## src/rtl/bb_uart_rx.sv

```systemverilog
// rtl/bb_uart_rx.sv - 8N1 UART receiver, 16x oversampled, ready/ack holding register
// with sticky framing and overrun flags.
module bb_uart_rx #(
  parameter int OVS  = 16,
  parameter int SAMP = 7
) (
  input  logic       bdclk,
  input  logic       rstn,
  input  logic       rxd,
  input  logic       rxack,
  output logic [7:0] rxreg,
  output logic       rxrdy,
  output logic       rxbsy,
  output logic       rxferr,
  output logic       rxovr
);

  localparam int TW = $clog2(OVS);
  localparam logic [TW-1:0] TMAX  = TW'(OVS - 1);
  localparam logic [TW-1:0] TSAMP = TW'(SAMP);

  typedef enum logic [2:0] {IDLE, START, DATA, STOP, BRK} state_t;

  state_t        state, state_n;
  logic [TW-1:0] tick, tick_n;
  logic [2:0]    bitn, bitn_n;
  logic [7:0]    shift, shift_n;
  logic [7:0]    rxreg_n;
  logic          rxrdy_n, rxbsy_n, rxferr_n, rxovr_n;
  logic          s1, rs;

  always_ff @(posedge bdclk) begin
    if (!rstn) begin
      s1     <= 1'b1;
      rs     <= 1'b1;
      state  <= IDLE;
      tick   <= '0;
      bitn   <= '0;
      shift  <= '0;
      rxreg  <= '0;
      rxrdy  <= 1'b0;
      rxbsy  <= 1'b0;
      rxferr <= 1'b0;
      rxovr  <= 1'b0;
    end else begin
      s1     <= rxd;
      rs     <= s1;
      state  <= state_n;
      tick   <= tick_n;
      bitn   <= bitn_n;
      shift  <= shift_n;
      rxreg  <= rxreg_n;
      rxrdy  <= rxrdy_n;
      rxbsy  <= rxbsy_n;
      rxferr <= rxferr_n;
      rxovr  <= rxovr_n;
    end
  end

  // Acknowledge clears flags by default; a delivery or new error below overrides it.
  always_comb begin
    state_n  = state;
    tick_n   = tick;
    bitn_n   = bitn;
    shift_n  = shift;
    rxreg_n  = rxreg;
    rxrdy_n  = rxrdy & ~rxack;
    rxbsy_n  = rxbsy;
    rxferr_n = rxferr & ~rxack;
    rxovr_n  = rxovr & ~rxack;
    case (state)
      IDLE: begin
        tick_n = '0;
        if (!rs) begin
          state_n = START;
          rxbsy_n = 1'b1;
        end
      end
      START: begin
        if (tick == TSAMP) begin
          tick_n = '0;
          bitn_n = '0;
          if (!rs) begin
            state_n = DATA;
          end else begin
            state_n = IDLE;
            rxbsy_n = 1'b0;
          end
        end else begin
          tick_n = tick + 1'b1;
        end
      end
      DATA: begin
        if (tick == TMAX) begin
          tick_n  = '0;
          shift_n = {rs, shift[7:1]};
          if (bitn == 3'd7) state_n = STOP;
          else              bitn_n  = bitn + 1'b1;
        end else begin
          tick_n = tick + 1'b1;
        end
      end
      STOP: begin
        if (tick == TMAX) begin
          tick_n = '0;
          if (rs) begin
            state_n = IDLE;
            rxbsy_n = 1'b0;
            if (!rxrdy || rxack) begin
              rxreg_n = shift;
              rxrdy_n = 1'b1;
            end else begin
              rxovr_n = 1'b1;
            end
          end else begin
            rxferr_n = 1'b1;
            state_n  = BRK;
          end
        end else begin
          tick_n = tick + 1'b1;
        end
      end
      BRK: begin
        tick_n = '0;
        if (rs) begin
          state_n = IDLE;
          rxbsy_n = 1'b0;
        end
      end
      default: begin
        state_n = IDLE;
        rxbsy_n = 1'b0;
      end
    endcase
  end

endmodule

```

## config.mk

```make
export PLATFORM = ihp-sg13g2
export DESIGN_NAME = bb_uart_rx
export DESIGN_NICKNAME = d
export VERILOG_FILES = /design/src/rtl/bb_uart_rx.sv
export SDC_FILE = /design/constraint.sdc
export NUM_CORES = 1
export LEC_CHECK = 0
export BUFFER_PORTS_ARGS = -buffer_cell sg13g2_buf_2
export CAP_MARGIN = 20
export CORE_MARGIN = 18
export CORE_UTILIZATION = 35
export DETAILED_ROUTE_END_ITERATION = 10
export PLACE_DENSITY = 0.62
export SYNTH_ARGS = -nofsm -noshare
export SYNTH_HDL_FRONTEND = slang
export SYNTH_SLANG_ARGS = --single-unit
```

## constraint.sdc

```tcl
create_clock -name bdclk -period 1.15 [get_ports bdclk]
set_input_delay 0.115 -clock bdclk [delete_from_list [all_inputs] [get_ports bdclk]]
set_output_delay 0.115 -clock bdclk [all_outputs]
set_load 0.02 [all_outputs]
```

==> results_dict.tcl, run 1 <==
set metrics [dict create \
    status "complete, no violations" \
    drt-total-wl_um 4150 \
    period_minus_slack_ns 1.07 \
    holdPathEnd "rxovr" \
    synthToLayoutAreaGrowth_pct 20.7 \
    fmax_mhz 932 \
    rr_endpoint "bitn[2]" \
    fp.dieW_um 127 \
    cts.sink_count 32 \
    worst_slack_ns 0.0771 \
    placed_area_mm2 0.00331 \
    dp_slack_ns 0.0406 \
    ys_warn_count 1 \
    holdCritStartpoint "rxack" \
    synthesis.area_mm2 0.00289 \
    synth_top_area_cell "dfrbpq_1" \
    crit_type "reg -> reg" \
    synthTopCellsByCount "dfrbpq_1, o21ai_1, nand2_1" \
    peakVddDrop_mv 3.16 \
    cp.arrival_ns 1.17 \
    r2r_slack_ns 0.08 \
    clock_latency_ns 0.22 \
    synth.distinct_cells 30 \
    yosysSeqAreaShare_pct 54.2 \
    dr.pass1.iters 4 \
    fin_util_pct 44.5 \
    slew_violations 0 \
    reg2reg_from "tick[0]" \
    synth-seq-cells 32 \
    synth_cells 164 \
    final_cells 237 \
    cts-hold-fix-buffers 0 \
    antenna_found_initial 0 \
    max-clock-path-buffers 2 \
    worstSetupStartpointType "flop" \
    taps 0 \
    cts_tree "done" \
    coreArea_mm2 0.00785 \
    io_pins 16 \
    fin_area_mm2 0.00349 \
    dpl.cell_count 222 \
    dp_hpwl_um 3080 \
    grt.overflow.total 0 \
    synth-compound-area-share_pct 8.90 \
    synth_area_per_cell_um2 17.6 \
    cap_viol_max_count 0 \
    relSlewSlack_pct 92.8 \
    cts_max_level 3 \
    path_clk_slew_ns 0.04 \
    synth_comb_area_leader "simple AND/OR/NAND/NOR gates" \
    grt_start_max_net_pins 9 \
    setup_viol 0 \
    r2r_cells 6 \
    synthMuxAreaShare_pct 5.02 \
    hp-class "in -> reg" \
    vias 1229 \
    die_area_mm2 0.0161 \
    vias_per_cell 5.19 \
    drive_gt1_share_pct 16.0 \
    power_density_mw_per_mm2 603 \
    post_drt_wl_per_cell_um 17.5 \
    tightest_slew_ns 0.180 \
    insertedDiodeCount 0 \
    place.gp.congestion 0.449 \
    die_h_um 127 \
    required_ns 1.25 \
    hold_viol_final 0 \
    rows 23 \
    drv_fanout 0 \
    synth_simple_gate_area_share_pct 22.6 \
    drc 0 \
    clockRootBuffer "buf_4" \
    setup_tns_ns 0 \
    post_synth_xor_area_fraction_pct 2.51 \
    clock_skew_ns 0.00322 \
    numCtsBuffers 9 \
    cp_max_fo 4 \
    grt.total_usage_pct 3.95 \
    grt_pass1_vias 1276 \
    fin_crit_sh_pct 93.3 \
    synth_ff_type "dfrbpq_1" \
    antenna_left 0 \
    drtIter0Drc 62 \
    grt_pass1_wl_um 6810 \
    hold_path_depth 2 \
    start_util_pct 36.9 \
    synth_most_common_cell "dfrbpq_1" \
    ys_top_cells_by_area "dfrbpq_1, o21ai_1, mux2_1" \
    final_nets 243 \
    io_buffers 15 \
    p_leak_nw 283 \
    yosys.area.top_type_share_pct 54.2 \
    cp-end-kind "flop" \
    fillCellCount 490 \
]
## cell type report
cell class              instances  area [um^2]  area share (%)
tie cells                      32          232            6.65
clock buffers                   9          131            3.74
repair buffers                 43          386            11.1
inverters                       7         38.1            1.09
flip-flops and latches         32         1570            45.1
multi-input cells             114         1130            32.4
## state kept, by name (all words and copies together), names as in the netlist
register and count:
rxreg 8, shift 8, tick 4, bitn 3
state 3, rs 1, rxbsy 1, rxferr 1
rxovr 1, rxrdy 1, s1 1
## cell families (layout without fill, tap and decap cells)
family,Yosys count,count (layout)
AO/OA/AOI/OAI,27,27
other,1,32
flip-flops,32,32
multiplexers,8,8
XOR/XNOR,5,5
AND/OR/NAND/NOR,74,74
buffers and inverters,17,59
## layer usage
layer   wire (um)  track usage [%]  vias up
Metal4         55                0        0
Metal2       2190             9.91      513
Metal5          0                0        -
Metal3       1910             6.31       16
Metal1          -                -      700
## timing repair
action | CTS | global route
setup endpoints to repair | 0 | 8
resized for setup | 0 | 7
hold endpoints to repair | 0 | 0
setup buffers | 0 | 6
## cell usage in the layout (no fill, tap or decap), drive strengths merged
cell type / count
nand2: 16
xor2: 1
nand3: 15
tiehi: 32
and4: 1
a21o: 1
mux2: 8
a221oi: 1
nand2b: 2
or2: 1
nor3: 3
and3: 2
buf: 52
inv: 7
nor2: 11
dfrbpq: 32
nor4: 2
a22oi: 2
and2: 13
o21ai: 17
nor2b: 2
xnor2: 4
a21oi: 6
nand4: 5
or4: 1
## where the power goes
part,switching [mW],internal [mW],total (mW)
clock network,0.250,0.285,0.536
registers,0.00348,1.51,1.51
logic,0.0396,0.0188,0.0584
## critical path: stages (launching register included)
cell and delay [ns]:
dfrbpq_2 0.19, and3_2 0.16, buf_1 0.10, nand2_1 0.10
a21o_1 0.16, or4_1 0.17, a21oi_1 0.08
## through the flow
step,power (mW),hold slack (ns)
after floorplan,1.57,0.174
after global placement,1.58,0.247
after detailed placement,1.58,0.246
after CTS,2.13,0.00239
after global routing,2.19,0.00113
final,2.11,0.0177
## worst max path at each step
stage / startpoint / to / slack (ns) / cells after the start
after floorplan: tick[1] / rxreg[6] / 0.09 / 8
after global placement: state[1] / bitn[2] / 0.05 / 5
after detailed placement: tick[2] / rxreg[0] / 0.04 / 6
after CTS: tick[2] / rxreg[0] / 0.02 / 6
after global routing: tick[0] / rxreg[0] / -0.0007 / 7
final: tick[0] / bitn[2] / 0.08 / 6
Note: power is estimated with default switching activity, not from simulation.
==> inputs of run 2 (changes only) <==
Settings changed: ABC_AREA set to 1.
==> results_dict.tcl, run 2 <==
set metrics [dict create \
    status "complete, no violations" \
    swShare_pct 23.9 \
    numCtsBuffers 9 \
    taps 0 \
    cts_tree "done" \
    fp.dieW_um 127 \
    die_area_mm2 0.0162 \
    setup_tns_ns 0 \
    dp_hpwl_um 3440 \
    metal4_length_um 66 \
    grt_start_max_net_pins 9 \
    fmax_mhz 932 \
    relSlewSlack_pct 93.4 \
    clock_skew_ns 0.00376 \
    drt-metal2-wl_um 2460 \
    drtIter0Drc 62 \
    ys_warn_count 1 \
    io_buffers 15 \
    final_common_cell "tiehi" \
    max-clock-path-buffers 2 \
    clockRootBuffer "buf_4" \
    drv_fanout 0 \
    cts-hold-fix-buffers 0 \
    reg.largest.list "rxreg x8, shift x8, tick x4" \
    cts_max_level 3 \
    vias_per_cell 5.12 \
    antenna_found_initial 0 \
    p_clk_share_pct 19.8 \
    hold_path_depth 2 \
    worst_slack_ns 0.0776 \
    antenna_left 0 \
    power_density_mw_per_mm2 762 \
    cts.sink_count 32 \
    fin_crit_sh_pct 93.3 \
    tightest_slew_ns 0.166 \
    drc 0 \
    drive_gt1_share_pct 19.4 \
    synth_area_per_cell_um2 15.5 \
    synth_cells 188 \
    clock_latency_ns 0.22 \
    metal3_length_um 2070 \
    synth_top_area_cell "dfrbpq_1" \
    worstSetupStartpointType "flop" \
    start_util_pct 37.0 \
    synth_ff_type "dfrbpq_1" \
    grt_pass1_wl_um 7620 \
    rows 23 \
    grt.total_usage_pct 4.42 \
    hp-class "in -> reg" \
    dr.pass1.iters 4 \
    yosysSeqAreaShare_pct 53.7 \
    place.gp.congestion 0.476 \
    p_int_mw 2.08 \
    grt_pass1_vias 1386 \
    hold_viol_final 0 \
    r2r_slack_ns 0.08 \
    yosys.area.top_type_share_pct 53.7 \
    coreArea_mm2 0.00789 \
    multiInputGateArea_mm2 0.00109 \
    slew_violations 0 \
    synthesis.area_mm2 0.00292 \
    comb_power_share_pct 20.4 \
    crit_type "reg -> reg" \
    fillCellCount 501 \
    synth_most_common_cell "dfrbpq_1" \
    peakVddDrop_mv 9.02 \
    final-seq-area_mm2 0.00157 \
    r2r_cells 9 \
    drt-total-wl_um 4590 \
    rsz0062_at_grt "yes" \
    io_pins 16 \
    cp-end-kind "flop" \
    post_drt_wl_per_cell_um 17.1 \
    p_leak_nw 279 \
    setup_viol 0 \
    insertedDiodeCount 0 \
    p_switching_mw 0.654 \
    cp_max_fo 6 \
    cap_viol_max_count 0 \
    seqPwrFrac_pct 59.8 \
    required_ns 1.25 \
    dp_slack_ns 0.0326 \
    cp.arrival_ns 1.17 \
    synthTopCellsByCount "dfrbpq_1, nor2_1, nand2_1" \
    synth-seq-cells 32 \
    ys_top_cells_by_area "dfrbpq_1, nor2_1, a21oi_1" \
    die_h_um 127 \
    period_minus_slack_ns 1.07 \
    grt.overflow.total 0 \
    final_nets 274 \
    fin_util_pct 45.5 \
    synth.distinct_cells 23 \
    vias 1372 \
    most-common-layout-cells "tiehi, dfrbpq_1, nand2_1, nor2_1" \
    path_clk_slew_ns 0.04 \
    synthToLayoutAreaGrowth_pct 22.9 \
]
-- run 2: cell types whose count changed in the layout (fill, tap and decap cells not counted), moves of 13 or more --
cell,before,now
nor2_1,11,24
a21oi_1,6,22
and2_1,13,0
inv_1,7,23
-- run 2: worst max-delay path, cell delays in order (launching register included) --
cell	delay (ns)
dfrbpq_1	0.23
inv_1	0.08
nor3_2	0.16
inv_2	0.08
buf_1	0.09
nor2_1	0.10
inv_1	0.06
nand3_1	0.05
nand2_1	0.05
nor2_1	0.06
-- run 2: routing by layer --
metal	vias up	track usage, %	share of wire (%)
Metal1	763	-	-
Metal2	589	11.3	54
Metal3	20	6.89	45
Metal4	0	0	1.4
Metal5	-	0	0
-- run 2: path summary, 6_finish.rpt --
kind,end,start
hold / removal,rxovr,rxack
setup / recovery,bitn[1],state[1]
setup reg to reg,bitn[1],state[1]
hold reg to reg,rs,s1
-- run 2: area by class of cell --
| class | count | share of cell area [%] |
|---|---|---|
| Clock buffer | 9 | 3.64 |
| Tie cell | 32 | 6.48 |
| Timing Repair Buffer | 46 | 11.4 |
| Inverter | 25 | 4.20 |
| Multi-Input combinational cell | 124 | 30.4 |
| Sequential cell | 32 | 43.9 |
-- run 2: power groups by stage --
stage / clock (mW) / combinational, mW / sequential (mW)
finish: 0.541 / 0.556 / 1.63
global route: 0.618 / 0.626 / 1.64
CTS: 0.565 / 0.451 / 1.63
detailed placement: 0 / 0.446 / 1.65
global placement: 0 / 0.451 / 1.65
floorplan: 0 / 0.339 / 1.65
-- run 2: repair_timing --
item | in CTS | in global routing
setup endpoints to repair | 0 | 21
resized for setup | 0 | 13
setup buffers | 0 | 12
-- run 2: stage by stage --
stage | hold slack [ns] | power (mW) | std cells | instance area (um^2)
CTS | 0.0105 | 2.65 | 257 | 3470
global route | 0.00412 | 2.88 | 268 | 3590
finish | 0.0199 | 2.73 | 268 | 3590
detailed placement | 0.248 | 2.09 | 248 | 3340
global placement | 0.244 | 2.10 | 248 | 3340
floorplan | 0.174 | 1.99 | 219 | 3140
-- run 2: kinds of logic after synthesis --
logic type / synth area share [%]
compound gates: 14.4
buf+inv: 9.58
flops: 53.7
other cells: 0.249
simple gates: 22.0
==> inputs of run 3 (changes only) <==
--- a/config.mk
+++ b/config.mk
@@ -11,4 +11,6 @@
 export CORE_MARGIN = 18
 export CORE_UTILIZATION = 35
+export CTS_BUF_LIST = sg13g2_buf_8
+export CTS_CLUSTER_SIZE = 5
 export DETAILED_ROUTE_END_ITERATION = 10
 export PLACE_DENSITY = 0.62
==> constraint.sdc (replaced) <==
create_clock -name bdclk -period 1.15 [get_ports bdclk]
set_input_delay 0.115 -clock bdclk [delete_from_list [all_inputs] [get_ports bdclk]]
set_output_delay 0.115 -clock bdclk [all_outputs]
set_load 0.05 [all_outputs]
==> results_dict.tcl, run 3 (same netlist as run 2, synthesis figures left out) <==
set metrics [dict create \
    status "complete, no violations" \
    post_drt_wl_per_cell_um 16.8 \
    tightest_slew_ns 0.159 \
    p_leak_nw 276 \
    vias_per_cell 5.06 \
    grt_pass1_vias 1395 \
    cp_max_fo 4 \
    path_clk_slew_ns 0.03 \
    clock_skew_ns 0.00246 \
    hp-class "in -> reg" \
    r2r_cells 9 \
    place.gp.congestion 0.476 \
    power_density_mw_per_mm2 833 \
    fp.dieW_um 127 \
    cp.arrival_ns 1.14 \
    fin_area_mm2 0.00371 \
    vias 1382 \
    dr.pass1.iters 4 \
    reg.largest.list "rxreg x8, shift x8, tick x4" \
    fin_util_pct 47.0 \
    synthToLayoutAreaGrowth_pct 27.1 \
    worstSetupStartpointType "flop" \
    fmax_mhz 904 \
    setup_viol 0 \
    slowest_stage "dfrbpq_2" \
    fin_crit_sh_pct 96.2 \
    io_pins 16 \
    worstSetupEndpoint "state[2]" \
    die_area_mm2 0.0162 \
    rows 23 \
    taps 0 \
    drv_fanout 0 \
    rsz0062_at_grt "yes" \
    reg2reg_from "tick[0]" \
    grt.total_usage_pct 4.30 \
    drc 0 \
    die_h_um 127 \
    required_ns 1.19 \
    cp-end-kind "flop" \
    crit_type "reg -> reg" \
    cap_viol_max_count 0 \
    r2r_slack_ns 0.04 \
    coreArea_mm2 0.00789 \
    numCtsBuffers 9 \
    drive_gt1_share_pct 19.4 \
    final_nets 279 \
    clockRootBuffer "buf_8" \
    placed_area_mm2 0.00334 \
    dpl.cell_count 248 \
    slowest_delay_ns 0.19 \
    clock_latency_ns 0.17 \
    dp_slack_ns 0.0326 \
    crit_path_start "tick[0]" \
    cts_max_level 3 \
    max-clock-path-buffers 2 \
    rr_endpoint "state[2]" \
    final_common_cell "tiehi" \
    relSlewSlack_pct 93.7 \
    peakVddDrop_mv 5.26 \
    most-common-layout-cells "tiehi, dfrbpq_1, buf_1" \
    io_buffers 15 \
    slew_violations 0 \
    antenna_left 0 \
    grt.overflow.total 0 \
    period_minus_slack_ns 1.11 \
    start_util_pct 37.0 \
    path_cells "nand3_1 > buf_1 > buf_1 > nor2_2 > nor2_2 > nor2_2 > buf_1 > nand3_1 > a21oi_1" \
    cts_tree "done" \
    fin_total_pwr_mw 3.09 \
    grt_start_max_net_pins 9 \
    grt_pass1_wl_um 7580 \
    antenna_found_initial 0 \
    insertedDiodeCount 0 \
    cts-hold-fix-buffers 0 \
    drt-total-wl_um 4590 \
    final_cells 273 \
    worst_slack_ns 0.0440 \
    hold_viol_final 0 \
    cts.sink_count 32 \
    dp_hpwl_um 3440 \
    drtIter0Drc 68 \
]
run 3: layer usage:
layer | global-route usage, % | up-vias | wire length, um
Metal5 | 0 | - | 0
Metal4 | 0 | 0 | 33
Metal3 | 7.29 | 8 | 2080
Metal2 | 10.2 | 594 | 2480
Metal1 | - | 780 | -
run 3: timing repair:
action | 4_1_cts | 5_1_grt
gates resized for setup | 0 | 14
endpoints found under the setup margin | 0 | 21
setup buffers | 0 | 16
hold endpoints to repair | 0 | 0
run 3: through the flow:
stage / setup TNS [ns] / hold slack [ns]
3_5_place_dp: 0 / 0.248
4_1_cts: 0 / 0.0667
5_1_grt: -0.205 / 0.0808
6_report: 0 / 0.0751
3_3_place_gp: 0 / 0.244
2_1_floorplan: 0 / 0.174
run 3: power by group:
group	switching, mW	internal, mW
combinational	0.365	0.201
clock	0.310	0.572
sequential	0.0417	1.60
run 3: cell type report:
class / count / area, um^2
timing repair buffer: 51 / 457
clock buffer: 9 / 212
sequential: 32 / 1570
fill: 486 / 4180
inverter: 25 / 152
tie: 32 / 232
multi-input combinational: 124 / 1080
run 3: worst min-delay path by stage:
stage	start	to	cells past startpoint	slack (ns)
2_1_floorplan	rxack	rxovr	1	0.17
3_3_place_gp	rxack	rxovr	2	0.24
3_5_place_dp	rxack	rxovr	2	0.25
4_1_cts	rxack	rxovr	2	0.07
5_1_grt	rxack	rxovr	2	0.08
6_report	rxack	rxovr	2	0.08
run 3: critical path: cells and delay by family (launching register included):
kind	cells	cell delay, ns
and+or+nand+nor	5	0.40
AOI/OAI and AO/OA	1	0.09
buffers and inverters	3	0.29
DFF	1	0.19
